<file path="src/rtl/fb_draw_ctrl_pkg.sv">
`default_nettype none
// ----------------------------------------------------------------------------
// fb_draw_ctrl_pkg : opcodes, state encoding and geometry for fb_draw_ctrl
// Rev 1.0
// ----------------------------------------------------------------------------
package fb_draw_ctrl_pkg;

  localparam int FB_X_W    = 8;
  localparam int FB_Y_W    = 7;
  localparam int FB_ADDR_W = FB_X_W + FB_Y_W;

  localparam logic [2:0] OP_SET_PIXEL = 3'd1;
  localparam logic [2:0] OP_GET_PIXEL = 3'd2;
  localparam logic [2:0] OP_FILL      = 3'd3;
  localparam logic [2:0] OP_CHECKER   = 3'd4;
  localparam logic [2:0] OP_INVERT    = 3'd5;

  typedef enum logic [3:0] {
    ST_IDLE    = 4'd0,
    ST_WR1     = 4'd1,
    ST_RD_ADDR = 4'd2,
    ST_RD_WAIT = 4'd3,
    ST_RD_DONE = 4'd4,
    ST_SWEEP   = 4'd5,
    ST_INV_RD  = 4'd6,
    ST_INV_WR  = 4'd7,
    ST_FIN     = 4'd8
  } fb_state_e;

endpackage
`default_nettype wire

</file>
<file path="src/rtl/fb_sweep_counter.sv">
`default_nettype none
// ----------------------------------------------------------------------------
// fb_sweep_counter : full-screen address counter with last flag and X/Y split
// Rev 1.0
// ----------------------------------------------------------------------------
module fb_sweep_counter
  import fb_draw_ctrl_pkg::*;
#(
  parameter int X_W = FB_X_W,
  parameter int Y_W = FB_Y_W
) (
  input  logic           clk,
  input  logic           rst_n,
  input  logic           clr,
  input  logic           en,
  output logic           last,
  output logic [X_W-1:0] nxt_x,
  output logic [Y_W-1:0] nxt_y
);

  localparam int ADDR_W = X_W + Y_W;

  logic [ADDR_W-1:0] cnt_q;
  logic [ADDR_W-1:0] cnt_d;

  always_comb begin
    cnt_d = cnt_q;
    if (clr) begin
      cnt_d = '0;
    end else if (en) begin
      cnt_d = cnt_q + ADDR_W'(1);
    end
  end

  always_ff @(posedge clk or negedge rst_n) begin
    if (!rst_n) begin
      cnt_q <= '0;
    end else begin
      cnt_q <= cnt_d;
    end
  end

  // The split exposes the value being loaded so the caller can register the
  // matching address in the same cycle the counter advances.
  assign last  = &cnt_q;
  assign nxt_x = cnt_d[X_W-1:0];
  assign nxt_y = cnt_d[ADDR_W-1:X_W];

endmodule
`default_nettype wire

</file>
<file path="src/rtl/fb_draw_ctrl.sv">
`default_nettype none
// ----------------------------------------------------------------------------
// fb_draw_ctrl : frame-buffer Port A drawing command sequencer
// Rev 1.0
// ----------------------------------------------------------------------------
module fb_draw_ctrl
  import fb_draw_ctrl_pkg::*;
#(
  parameter int X_W = FB_X_W,
  parameter int Y_W = FB_Y_W
) (
  input  logic               clk,
  input  logic               rst_n,
  input  logic               cmd_valid,
  output logic               cmd_ready,
  input  logic [2:0]         cmd_op,
  input  logic [X_W-1:0]     cmd_x,
  input  logic [Y_W-1:0]     cmd_y,
  input  logic               cmd_color,
  input  logic [2:0]         cmd_grid,
  input  logic               cmd_abort,
  output logic [X_W+Y_W-1:0] fb_addr,
  output logic               fb_we,
  output logic               fb_wdata,
  input  logic               fb_rdata,
  output logic               rd_data,
  output logic               rd_valid,
  output logic               busy,
  output logic               done,
  output logic               err
);

  localparam int ADDR_W = X_W + Y_W;

  fb_state_e         state_q, state_d;
  logic [2:0]        op_q, op_d;
  logic              color_q, color_d;
  logic [2:0]        grid_q, grid_d;
  logic [ADDR_W-1:0] fb_addr_q, fb_addr_d;
  logic              fb_we_q, fb_we_d;
  logic              fb_wdata_q, fb_wdata_d;
  logic              rd_data_q, rd_data_d;
  logic              rd_valid_q, rd_valid_d;
  logic              done_q, done_d;
  logic              err_q, err_d;
  logic              cmd_ready_q, cmd_ready_d;
  logic              busy_q;

  logic              cnt_clr, cnt_en, cnt_last;
  logic [X_W-1:0]    nxt_x;
  logic [Y_W-1:0]    nxt_y;

  fb_sweep_counter #(.X_W(X_W), .Y_W(Y_W)) u_cnt (
    .clk   (clk),
    .rst_n (rst_n),
    .clr   (cnt_clr),
    .en    (cnt_en),
    .last  (cnt_last),
    .nxt_x (nxt_x),
    .nxt_y (nxt_y)
  );

  // Rows beyond the Y range read as 0, so g=7 degenerates to X[7].
  function automatic logic checker_pix(input logic [X_W-1:0] x, input logic [Y_W-1:0] y,
                                       input logic [2:0] g);
    logic [X_W-1:0] y_ext;
    y_ext = X_W'(y);
    return x[g] ^ y_ext[g];
  endfunction

  always_comb begin
    state_d    = state_q;
    op_d       = op_q;
    color_d    = color_q;
    grid_d     = grid_q;
    fb_addr_d  = fb_addr_q;
    fb_we_d    = 1'b0;
    fb_wdata_d = fb_wdata_q;
    rd_data_d  = rd_data_q;
    rd_valid_d = 1'b0;
    done_d     = 1'b0;
    err_d      = 1'b0;
    cnt_clr    = 1'b0;
    cnt_en     = 1'b0;

    case (state_q)
      ST_IDLE: begin
        if (cmd_valid) begin
          op_d    = cmd_op;
          color_d = cmd_color;
          grid_d  = cmd_grid;
          cnt_clr = 1'b1;
          case (cmd_op)
            OP_SET_PIXEL: begin
              state_d    = ST_WR1;
              fb_addr_d  = {cmd_y, cmd_x};
              fb_we_d    = 1'b1;
              fb_wdata_d = cmd_color;
              done_d     = 1'b1;
            end
            OP_GET_PIXEL: begin
              state_d   = ST_RD_ADDR;
              fb_addr_d = {cmd_y, cmd_x};
            end
            OP_FILL, OP_CHECKER: begin
              state_d    = ST_SWEEP;
              fb_addr_d  = {nxt_y, nxt_x};
              fb_we_d    = 1'b1;
              fb_wdata_d = (cmd_op == OP_FILL) ? cmd_color : checker_pix(nxt_x, nxt_y, cmd_grid);
            end
            OP_INVERT: begin
              state_d   = ST_INV_RD;
              fb_addr_d = {nxt_y, nxt_x};
            end
            default: begin
              state_d = ST_FIN;
              done_d  = 1'b1;
              err_d   = 1'b1;
            end
          endcase
        end
      end
      ST_WR1:     state_d = ST_IDLE;
      ST_RD_ADDR: state_d = ST_RD_WAIT;
      ST_RD_WAIT: begin
        state_d    = ST_RD_DONE;
        rd_data_d  = fb_rdata;
        rd_valid_d = 1'b1;
        done_d     = 1'b1;
      end
      ST_RD_DONE: state_d = ST_IDLE;
      ST_SWEEP: begin
        if (cmd_abort || cnt_last) begin
          state_d = ST_FIN;
          done_d  = 1'b1;
        end else begin
          cnt_en     = 1'b1;
          fb_addr_d  = {nxt_y, nxt_x};
          fb_we_d    = 1'b1;
          fb_wdata_d = (op_q == OP_FILL) ? color_q : checker_pix(nxt_x, nxt_y, grid_q);
        end
      end
      ST_INV_RD: begin
        if (cmd_abort) begin
          state_d = ST_FIN;
          done_d  = 1'b1;
        end else begin
          state_d = ST_INV_WR;
          fb_we_d = 1'b1;
        end
      end
      ST_INV_WR: begin
        if (cmd_abort || cnt_last) begin
          state_d = ST_FIN;
          done_d  = 1'b1;
        end else begin
          state_d   = ST_INV_RD;
          cnt_en    = 1'b1;
          fb_addr_d = {nxt_y, nxt_x};
        end
      end
      ST_FIN:  state_d = ST_IDLE;
      default: state_d = ST_IDLE;
    endcase

    cmd_ready_d = (state_d == ST_IDLE);
  end

  always_ff @(posedge clk or negedge rst_n) begin
    if (!rst_n) begin
      state_q     <= ST_IDLE;
      op_q        <= 3'd0;
      color_q     <= 1'b0;
      grid_q      <= 3'd0;
      fb_addr_q   <= '0;
      fb_we_q     <= 1'b0;
      fb_wdata_q  <= 1'b0;
      rd_data_q   <= 1'b0;
      rd_valid_q  <= 1'b0;
      done_q      <= 1'b0;
      err_q       <= 1'b0;
      cmd_ready_q <= 1'b1;
      busy_q      <= 1'b0;
    end else begin
      state_q     <= state_d;
      op_q        <= op_d;
      color_q     <= color_d;
      grid_q      <= grid_d;
      fb_addr_q   <= fb_addr_d;
      fb_we_q     <= fb_we_d;
      fb_wdata_q  <= fb_wdata_d;
      rd_data_q   <= rd_data_d;
      rd_valid_q  <= rd_valid_d;
      done_q      <= done_d;
      err_q       <= err_d;
      cmd_ready_q <= cmd_ready_d;
      busy_q      <= ~cmd_ready_d;
    end
  end

  // The read data for an invert only arrives in the write cycle itself, so
  // that one case bypasses the write-data register.
  assign fb_wdata  = (state_q == ST_INV_WR) ? ~fb_rdata : fb_wdata_q;
  assign fb_addr   = fb_addr_q;
  assign fb_we     = fb_we_q;
  assign rd_data   = rd_data_q;
  assign rd_valid  = rd_valid_q;
  assign done      = done_q;
  assign err       = err_q;
  assign cmd_ready = cmd_ready_q;
  assign busy      = busy_q;

endmodule
`default_nettype wire
</file>
<file path="config.mk">
export PLATFORM = asap7
export DESIGN_NAME = fb_draw_ctrl
export DESIGN_NICKNAME = d
export VERILOG_FILES = /design/src/rtl/fb_draw_ctrl_pkg.sv /design/src/rtl/fb_sweep_counter.sv /design/src/rtl/fb_draw_ctrl.sv
export SDC_FILE = /design/constraint.sdc
export NUM_CORES = 1
export LEC_CHECK = 0
export BUFFER_PORTS_ARGS = -buffer_cell BUFx2_ASAP7_75t_R
export CAP_MARGIN = 20
export CORE_MARGIN = 1
export CORE_UTILIZATION = 41
export CORNER = TC
export DETAILED_ROUTE_END_ITERATION = 16
export PLACE_DENSITY = 0.69
export SKIP_LAST_GASP = 1
export SLEW_MARGIN = 20
export SYNTH_ARGS = -nofsm -noshare
export SYNTH_HDL_FRONTEND = slang
export SYNTH_SLANG_ARGS = --single-unit
</file>
<file path="constraint.sdc">
# times in ps, capacitances in fF
create_clock -name clk -period 477 [get_ports clk]
set_input_delay 95.4 -clock clk [delete_from_list [all_inputs] [get_ports clk]]
set_output_delay 95.4 -clock clk [all_outputs]
set_load 2 [all_outputs]
</file>
==> summary.md, run 1 <==
| Metric | Value |
|---|---|
| Status | completed |
| Yosys top cell area share | 0.3776 |
| Initial DRC count | 108 |
| Total area of sequential cells | around 19 um2 |
| Crit-path max cell delay | 85 ps |
| Max H-tree Level | 2 |
| Total CTS buffers | 5 |
| Max stage delay cell, worst path | DFFASRHQNx1 |
| Root buffer cell | BUFx4 |
| Worst Setup EP | fb_wdata_q$_DFFE_PN0P_ |
| Primary FF master, synth | DFFASRHQNx1 |
| CP max FO | 7 |
| Number of global-route vias before repair | 3468 |
| Max Fclk | 2235 MHz |
| Skew final | 3.282 ps |
| Synth area leaders | DFFASRHQNx1, AO21x1, NAND2x1 |
| First-pass GRT wire length | around 1.7 mm |
| Synthesis-to-layout area growth | 16.54% |
| Final Hold Violating Endpoints | 0 |
| Critical Path Start | u_cnt.cnt_q[1]$_DFF_PN0_ |
| Fillers | 620 |
| Kind of cell adding the most delay to the critical path | simple AND/OR/NAND/NOR gates |
| Routability cong. | 0.6301 |
| Worst reg2reg path endpoint | fb_wdata_q$_DFFE_PN0P_ |
| Core ar. | 117.8 um2 |
| Cells on worst reg2reg path | 9 |
| Largest net degree at the start of global routing | 50 |
| Synthesized area | 49.19 um2 |
| Critical path type | reg2reg |
| Synth Warn # | 1 |
| Antenna violation net count after detailed routing | 0 |
| Total grt overflow | 0 |
| Hpwl dp | 803.4 um |
| Crit path buffers/inverters | 0 |
| Max cap viols | 0 |
| Share of layout cells above drive strength 1 | 0.3193 |
| PD cells | slightly below 10000 nW/um2 |
| Total Routed Length | 1.054 mm |
| Reg2reg start | u_cnt.cnt_q[1]$_DFF_PN0_ |
| CP Data Arrival Time | 491 ps |
| Nets@finish | 502 |
| Hold Worst Slack | between 50 and 60 ps |
| Rel. slew slack | 0.3104 |
| Cell mode on critical path | OR5x1 |
| Setup TNS | 0 ps |
| Pins Over Slew Limit | 0 |
| Std-Cell Rows | 40 |
| Final setup violation count | 0 |
| # hold bufs at CTS | 0 |
| Hold/Removal Path Class | in2reg |
| Post-synthesis sequential area ratio | 0.3776 |
| Syn Area/Cell | 0.1288 um2 |
| PortBufs | 49 |
| Minimum clock period | 447.4 ps |
| Initial core utilization | 0.4176 |
| CP Cell Sequence | OR4x1, OR5x1, OR3x1, OR5x1, AND5x1, AO221x1, XNOR2x1, OA21x2, OA31x2 |
| TritonCTS clock tree | built |
| Area leader, netlist | DFFASRHQNx1 |
| Clk sinks | 49 |
| RSZ-0062 raised after global routing | no |
| Synthesized netlist cell count | 382 |
| Cells after DPL | 548 |
| Flop2flop setup slack | 30 ps |
| Die span in y | ~13 um |
| Ys async rst share | 1.000 |
| Depth of the worst hold-timing path | 2 |
| Final period util | 0.9380 |
| Pre-antenna DRT Iters | 4 |
| Total global-route track usage | 0.07624 |
| Leading cell types in the layout, fill and taps excluded | INVx1, BUFx2, DFFASRHQNx1, TIEHIx1, AO21x1 |
| Synth unique cells | 36 |
| Clk Latency, worst-skew pair | a little under 60 ps |
| Die W | 12.95 um |
| DR WL/cell | around 1.9 um |
| Postcts setup bufs | 0 |
| Clk slew on worst S/H paths | about 30 ps |
| Peak supply drop | approximately 0.0047 V |
| Worst Path Required | 521 ps |
| Worst path depth | 9 |
| Commonest non-fill, non-tap cell in the layout | INVx1 |
| Dpl ws | 21.95 ps |
| Vias | 3849 |
| Drt drc | 0 |
| Endpoint type of the worst setup path | register |
| Footprint of the multi-input gates | 26.27 um2 |
| Setup slack after layout | 29.60 ps |
| CTS resizes | 0 |
| Synth Register Bits | 49 |
| Worst Tran Pin Value | 220.7 ps |
| Final cell count without fillers | 556 |
| DIE AREA | 167.8 um2 |
| Vias per std cell | 6.923 |
| Leakage | 40.20 nW |
| CP Launch Type | register |
| IO Count | 50 |
| Clock Tree Buf Depth | 2 |
| Diode count | 0 |
-- cell families after synthesis --
group | synth area share
AOI/OAI and AO/OA | 0.2223
buffers and inverters | 0.08743
other | 0.0008892
and+or+nand+nor | 0.2887
DFF | 0.3776
xor gates and xnor gates | 0.02312
-- cell type report --
type,instances,area share
inverters,58,0.04425
clock inverters,2,0.003052
tie cells,49,0.03739
repair buffers,62,0.08215
flip-flops and latches,49,0.3240
clock buffers,6,0.01017
multi-input cells,250,0.4583
well taps,80,0.04069
-- flip-flops by register name, summed over array words and instances (netlist names), 3 cells and up --
name         flops
grid_q           3
op_q             3
state_q          4
u_cnt.cnt_q     15
fb_addr         15
-- how the worst min path moves through the flow --
stage,from,to,slack [ps]
final,cmd_color,color_q$_DFFE_PN0P_,55
after global routing,cmd_color,color_q$_DFFE_PN0P_,55
after CTS,cmd_color,color_q$_DFFE_PN0P_,55
after detailed placement,fb_addr[7]$_DFFE_PN0P_,fb_addr[7]$_DFFE_PN0P_,58
after global placement,fb_addr[7]$_DFFE_PN0P_,fb_addr[7]$_DFFE_PN0P_,58
after floorplan,fb_addr[10]$_DFFE_PN0P_,fb_addr[10]$_DFFE_PN0P_,56
-- power by group --
group | switching [mW] | internal [mW]
Clock | 0.0411 | 0.0232
Combinational | 0.161 | 0.146
Sequential | 0.0326 | 0.162
-- Yosys cell counts, types with 2 or more instances --
master,number
AND2x2,19
AND3x1,24
AND4x1,8
AND5x1,4
AO21x1,32
AO221x1,4
AOI21x1,7
AOI221x1,2
AOI22x1,2
BUFx2,23
DFFASRHQNx1,49
INVx1,58
NAND2x1,30
NOR2x1,9
NOR3x1,7
OA211x2,9
OA21x2,25
OA31x2,6
OAI21x1,4
OR2x2,12
OR3x1,14
OR4x1,10
OR4x2,2
OR5x1,6
XNOR2x2,5
-- metal layers --
metal | share of wire | wire length (um) | global-route usage | vias to the layer above
M7 | 0 | 0 | 0 | -
M6 | 0 | 0 | 0 | 0
M5 | 0.031 | 33 | 0.02101 | 0
M4 | 0.11 | 121 | 0.01460 | 36
M3 | 0.47 | 494 | 0.1476 | 254
M2 | 0.38 | 405 | 0.1907 | 2113
M1 | - | - | - | 1446
-- stage by stage --
stage	area, um2	power, mW	utilization
after detailed placement	56.57	0.5055	0.4802
after CTS	57.33	0.5685	0.4866
after global placement	56.57	0.5036	0.4802
final	57.33	0.5665	0.4866
after floorplan	51.29	0.4470	-
after global routing	57.33	0.5878	0.4866
Note: power is estimated with default switching activity, not from simulation.
==> inputs of run 2 (changes only) <==
Settings changed: MAX_ROUTING_LAYER set to M5.
==> run 2 against run 1 <==
Effect of this change:
- worst hold slack better by 1.6 ps
- design area up 0.15%
- worst setup slack better by 0.46 ps
- clock power up 6.7%
- clock-buffer cell count unchanged
- sequential cell count unchanged
- core utilization up 0.074 points
- die area unchanged
- largest power group unchanged
- highest routed layer unchanged
==> summary.md, run 2 (synthesis results as in run 1) <==
| Metric | Value |
|---|---|
| Status | completed |
| PD cells | 9949 nW/um2 (+0.69%) |
| Setup slack after layout | 30.06 ps (+0.4606 ps) |
| Sequential share of power | 0.341 (-0.003) |
| CP Launch Type | register |
| Switching Share | 0.4115 (-0.003467) |
| RSZ-0062 raised after global routing | no |
| Rel. slew slack | 0.3044 (-0.006007) |
| Largest net degree at the start of global routing | 50 (unchanged) |
| Antenna violation net count after detailed routing | 0 (unchanged) |
| DR WL/cell | 1.905 um (+0.47%) |
| Clk sinks | 49 (unchanged) |
| Final period util | 0.9370 (-0.0009656) |
| Final Hold Violating Endpoints | 0 (unchanged) |
| Total power | 571.2 uW (+0.84%) |
| Synthesis-to-layout area growth | 16.72% |
| Hold Worst Slack | 57.03 ps (+1.606 ps) |
| Max cap viols | 0 (unchanged) |
| DIE AREA | 167.8 um2 (unchanged) |
| Pins Over Slew Limit | 0 (unchanged) |
| Clk slew on worst S/H paths | 28 ps (about the same) |
| Final setup violation count | 0 (unchanged) |
| Hpwl dp | 807.2 um (+0.47%) |
| Core Util, Final | 0.4874 (+0.0007420) |
| Cells after DPL | 548 (unchanged) |
| Pre-antenna DRT Iters | 4 (unchanged) |
| Std-Cell Rows | 40 (unchanged) |
| Placed cell area | 56.57 um2 (unchanged) |
| Total CTS buffers | 5 (unchanged) |
| Total Routed Length | 1.059 mm (+0.47%) |
| Share of layout cells above drive strength 1 | 0.3193 (unchanged) |
| M2 WL | 405 um (unchanged) |
| Hold/Removal Path Class | reg2reg |
| Dpl ws | 22.29 ps (+0.3431 ps) |
| Total global-route track usage | 0.1014 (+0.02520) |
| PortBufs | 49 (unchanged) |
| Drt drc | 0 (unchanged) |
| TritonCTS clock tree | built |
| Die W | 12.95 um (unchanged) |
| M4 routed WL | 123 um (+1.7%) |
| Gate power share | 0.539 (-0.004) |
| CP Data Arrival Time | 490 ps (about the same) |
| Routability cong. | 0.7061 (+12%) |
| Die span in y | 12.95 um (unchanged) |
| Cell mode on critical path | OR5x1 |
| CP Cell Sequence | OR4x1, OR5x1, OR3x1, OR5x1, AND5x1, AO221x1, XNOR2x1, OA21x2, OA31x2 |
| Endpoint type of the worst setup path | register |
| Postcts setup bufs | 0 (unchanged) |
| Minimum clock period | 446.9 ps (-0.4606 ps) |
| Max H-tree Level | 2 (unchanged) |
| Skew final | 3.527 ps (+0.2455 ps) |
| Worst Path Required | 520 ps (about the same) |
| Clock Tree Buf Depth | 2 (unchanged) |
| Clk Latency, worst-skew pair | 59 ps (about the same) |
| P_int | 336.1 uW (+1.4%) |
| Vias per std cell | 6.960 (+0.55%) |
| Initial core utilization | 0.4176 (unchanged) |
| # hold bufs at CTS | 0 (unchanged) |
| Final Cell Area | 57.42 um2 (+0.15%) |
| CP max FO | 7 (unchanged) |
| Peak supply drop | 0.005053 V (+7.2%) |
| Vias | 3870 (+0.55%) |
| Max Fclk | 2237 MHz (+0.10%) |
| WL M3 | 486 um (-1.6%) |
| Number of global-route vias before repair | 3437 (-0.89%) |
| Nets@finish | 502 (unchanged) |
| IO Count | 50 (unchanged) |
| Root buffer cell | BUFx4 |
| First-pass GRT wire length | 1.702 mm (+2.4%) |
| Critical path type | reg2reg |
| Flop2flop setup slack | 30 ps (about the same) |
| Worst Tran Pin Value | 222.6 ps (+1.922 ps) |
| Diode count | 0 (unchanged) |
| Switching pwr | 235.1 uW (about the same) |
| Leakage | 40.35 nW (+0.36%) |
| Core ar. | 117.8 um2 (unchanged) |
| Leading cell types in the layout, fill and taps excluded | INVx1, DFFASRHQNx1, TIEHIx1, BUFx2, AO21x1 |
| Clock power frac | 0.120 (+0.007) |
| Max stage delay cell, worst path | DFFASRHQNx1 |
| Total grt overflow | 0 (unchanged) |
| Setup TNS | 0 ps (unchanged) |
| Final cell count without fillers | 556 (unchanged) |
| Crit-path max cell delay | 86 ps (about the same) |
| Initial DRC count | 97 (-10%) |
| CTS resizes | 0 (unchanged) |
| Commonest non-fill, non-tap cell in the layout | INVx1 |
## run 2: cell count changes in the layout (fill, tap and decap cells not counted)
cell,delta
INVx4,-1
INVx3,+1
BUFx2,-1
BUFx8,+1
## run 2: area by class of cell
class                           count  area [um2]
Tie cell                           49       2.143
Timing Repair Buffer               62       4.709
Sequential cell                    49       18.57
Tap cell                           80       2.333
Clock inverter                      2      0.1604
Clock buffer                        6      0.6853
Fill cell                         657       60.39
Multi-Input combinational cell    250       26.27
Inverter                           58       2.537
## run 2: path summary, 6_finish.rpt
| kind | start | endpoint | cells past startpoint |
|---|---|---|---|
| min reg2reg | fb_addr[14]$_DFFE_PN0P_ | fb_addr[14]$_DFFE_PN0P_ | 1 |
| max in group asynchronous | rst_n | cmd_ready$_DFF_PN1_ | 1 |
| min in group asynchronous | rst_n | fb_addr[10]$_DFFE_PN0P_ | 1 |
| max reg2reg | u_cnt.cnt_q[1]$_DFF_PN0_ | fb_wdata_q$_DFFE_PN0P_ | 9 |
| max | u_cnt.cnt_q[1]$_DFF_PN0_ | fb_wdata_q$_DFFE_PN0P_ | 9 |
| min | fb_addr[14]$_DFFE_PN0P_ | fb_addr[14]$_DFFE_PN0P_ | 1 |
## run 2: routing by layer
layer,part of all wire,GRT usage,vias to the layer above
M7,0,-,-
M6,0,-,0
M5,0.040,0.02422,0
M4,0.12,0.01699,44
M3,0.46,0.1471,295
M2,0.38,0.1942,2085
M1,-,-,1446
## run 2: critical path, delay by kind of cell, from the launching register on
family | cells | cell delay (ps)
flip-flops | 1 | 86
AND/OR/NAND/NOR | 5 | 247
XOR/XNOR | 1 | 14
AO/OA/AOI/OAI | 3 | 82
## run 2: power by group through the flow
stage | sequential, mW | combinational (mW) | clock [mW]
after floorplan | 0.190 | 0.257 | 0
after global placement | 0.198 | 0.306 | 0
after detailed placement | 0.198 | 0.307 | 0
after CTS | 0.195 | 0.308 | 0.0698
after global routing | 0.198 | 0.323 | 0.0733
final | 0.195 | 0.308 | 0.0686
==> inputs of run 3 (changes only) <==
Settings changed: PLACE_DENSITY 0.69 to 0.71.
Clock period 477 ps to 380 ps, I/O delays scaled along.
==> run 3 against run 2 <==
Effect of this change:
- the flow now finishes with violations (negative setup slack)
- via count up 2.4%
- critical path depth up 1
- design area up 7.7%
- fmax up 8.4%
==> summary.md, run 3 (synthesis results as in run 1) <==
| Metric | Value |
|---|---|
| Largest net degree at the start of global routing | 31 (-38%) |
| CP Cell Sequence | BUFx3, OR5x1, OR5x1, OR3x1, AO21x1, AOI221x1, OA21x2, OA21x2, OA31x2, OA31x2 |
| Leakage | 49.83 nW (+24%) |
| Synthesis-to-layout area growth | 25.73% |
| Final Hold Violating Endpoints | 0 (unchanged) |
| Hold/Removal Path Class | in2reg |
| Total grt overflow | 0 (unchanged) |
| Rel. slew slack | 0.5651 (+0.2607) |
| Hpwl dp | 875.5 um (+8.5%) |
| Nets@finish | 548 (+9.2%) |
| M4 routed WL | 121 um (-1.6%) |
| Max Fclk | 2424 MHz (+8.4%) |
| Die W | 12.95 um (unchanged) |
| Max H-tree Level | 2 (unchanged) |
| Final period util | 1.085 (+0.1484) |
| RSZ-0062 raised after global routing | yes |
| WL M3 | 535 um (+10%) |
| Antenna violation net count after detailed routing | 0 (unchanged) |
| Endpoint type of the worst setup path | register |
| Pre-antenna DRT Iters | 4 (unchanged) |
| Final setup violation count | 2 (+2) |
| DIE AREA | 167.8 um2 (unchanged) |
| Clock Tree Buf Depth | 2 (unchanged) |
| Commonest non-fill, non-tap cell in the layout | INVx1 |
| PD cells | 12170 nW/um2 (+22%) |
| Vias | 3962 (+2.4%) |
| First-pass GRT wire length | 1.792 mm (+5.3%) |
| Status | complete, but fails checks |
| Clk sinks | 49 (unchanged) |
| Skew final | 4.365 ps (+0.8375 ps) |
| Critical path type | reg2reg |
| Crit-path max cell delay | 65 ps (-21 ps) |
| Max cap viols | 0 (unchanged) |
| CP max FO | 3 (-4) |
| Pins Over Slew Limit | 0 (unchanged) |
| Max stage delay cell, worst path | DFFASRHQNx1 |
| CP Data Arrival Time | 456 ps (-34 ps) |
| Leading cell types in the layout, fill and taps excluded | INVx1, BUFx3, BUFx2, DFFASRHQNx1, TIEHIx1 |
| Cells after DPL | 590 (+7.7%) |
| Drt drc | 0 (unchanged) |
| Vias per std cell | 6.592 (-5.3%) |
| Routability cong. | 0.6860 (-2.8%) |
| Die span in y | 12.95 um (unchanged) |
| Total global-route track usage | 0.1079 (+0.006415) |
| DR WL/cell | 1.867 um (-2.0%) |
| Total CTS buffers | 5 (unchanged) |
| Number of global-route vias before repair | 3810 (+11%) |
| M2 WL | 421 um (+4.0%) |
| Worst Tran Pin Value | 139.2 ps (-83.41 ps) |
| Root buffer cell | BUFx4 |
| Diode count | 0 (unchanged) |
| Failing checks | negative setup slack |
| Core Util, Final | 0.5250 (+0.03762) |
| CP Launch Type | register |
| Minimum clock period | 412.5 ps (-34.48 ps) |
| Initial DRC count | 83 (-14%) |
| Clk slew on worst S/H paths | 27 ps (about the same) |
| Fillers | 635 (-3.3%) |
| Worst Path Required | 423 ps (-97 ps) |
| Total Routed Length | 1.122 mm (+5.9%) |
| Std-Cell Rows | 40 (unchanged) |
| IO Count | 50 (unchanged) |
| TritonCTS clock tree | built |
| Final cell count without fillers | 601 (+8.1%) |
| Initial core utilization | 0.4176 (unchanged) |
| Core ar. | 117.8 um2 (unchanged) |
| Share of layout cells above drive strength 1 | 0.3839 (+0.06455) |
| Clk Latency, worst-skew pair | 59 ps (about the same) |
| Setup slack after layout | -32.46 ps (-62.52 ps) |
| PortBufs | 49 (unchanged) |
| Peak supply drop | 0.007167 V (+42%) |
==> run 3: path summary, 6_finish.rpt <==
check / endpoint / depth (start not counted) / start / slack [ps]
hold reg to reg: fb_addr[7]$_DFFE_PN0P_ / 1 / fb_addr[7]$_DFFE_PN0P_ / 57
max in group asynchronous: u_cnt.cnt_q[4]$_DFF_PN0_ / 2 / rst_n / 247
min in group asynchronous: op_q[0]$_DFFE_PN0P_ / 1 / rst_n / 38
setup / recovery: fb_wdata_q$_DFFE_PN0P_ / 10 / u_cnt.cnt_q[3]$_DFF_PN0_ / -32
setup reg to reg: fb_wdata_q$_DFFE_PN0P_ / 10 / u_cnt.cnt_q[3]$_DFF_PN0_ / -32
hold / removal: color_q$_DFFE_PN0P_ / 2 / cmd_color / 36
==> run 3: metal layers <==
metal | vias up | part of all wire | track usage
M6 | 0 | 0 | -
M3 | 241 | 0.48 | 0.1628
M5 | 0 | 0.037 | 0.02694
M1 | 1537 | - | -
M2 | 2145 | 0.38 | 0.1944
M7 | - | 0 | -
M4 | 39 | 0.11 | 0.02154
==> run 3: layout make-up <==
type	instances	area (um2)	area share
flip-flops and latches	49	18.57	0.3003
clock buffers	6	0.7144	0.01155
inverters	58	2.537	0.04102
clock inverters	1	0.07290	0.001179
multi-input cells	250	26.43	0.4274
tie cells	49	2.143	0.03465
well taps	80	2.333	0.03772
repair buffers	108	9.040	0.1462
==> run 3: worst max-delay path, delay by kind of cell (launching register included) <==
| kind | cells | cell delay (ps) |
|---|---|---|
| and+or+nand+nor | 3 | 150 |
| AOI/OAI and AO/OA | 6 | 154 |
| DFF | 1 | 65 |
| buffers and inverters | 1 | 24 |
==> run 3: power by group <==
| group | total (mW) | internal [mW] | switching, mW |
|---|---|---|---|
| clock | 0.0840 | 0.0361 | 0.0479 |
| combinational | 0.426 | 0.212 | 0.214 |
| sequential | 0.242 | 0.204 | 0.0387 |
| total | 0.753 | 0.452 | 0.301 |
==> run 3: repair_timing <==
action	in CTS	in global routing
pin swaps	7	1
gates cloned	1	1
setup buffers	2	0
hold buffers	0	0
gates resized for setup	2	3
setup endpoints to repair	2	12
==> run 3: metrics by stage <==
step           hold WS [ps]  power, mW  setup slack (ps)  area (um2)  TNS, ps
2_1_floorplan         49.33     0.5641            -36.68       51.41   -37.87
3_3_place_gp          57.67     0.6601            -43.42       60.48   -43.69
3_5_place_dp          58.35     0.6643            -45.59       60.48   -51.18
4_1_cts               36.05     0.7488            -30.52       61.66   -37.04
5_1_grt               34.43     0.7831            -38.80       61.85   -54.11
6_report              36.34     0.7527            -32.46       61.85   -40.11
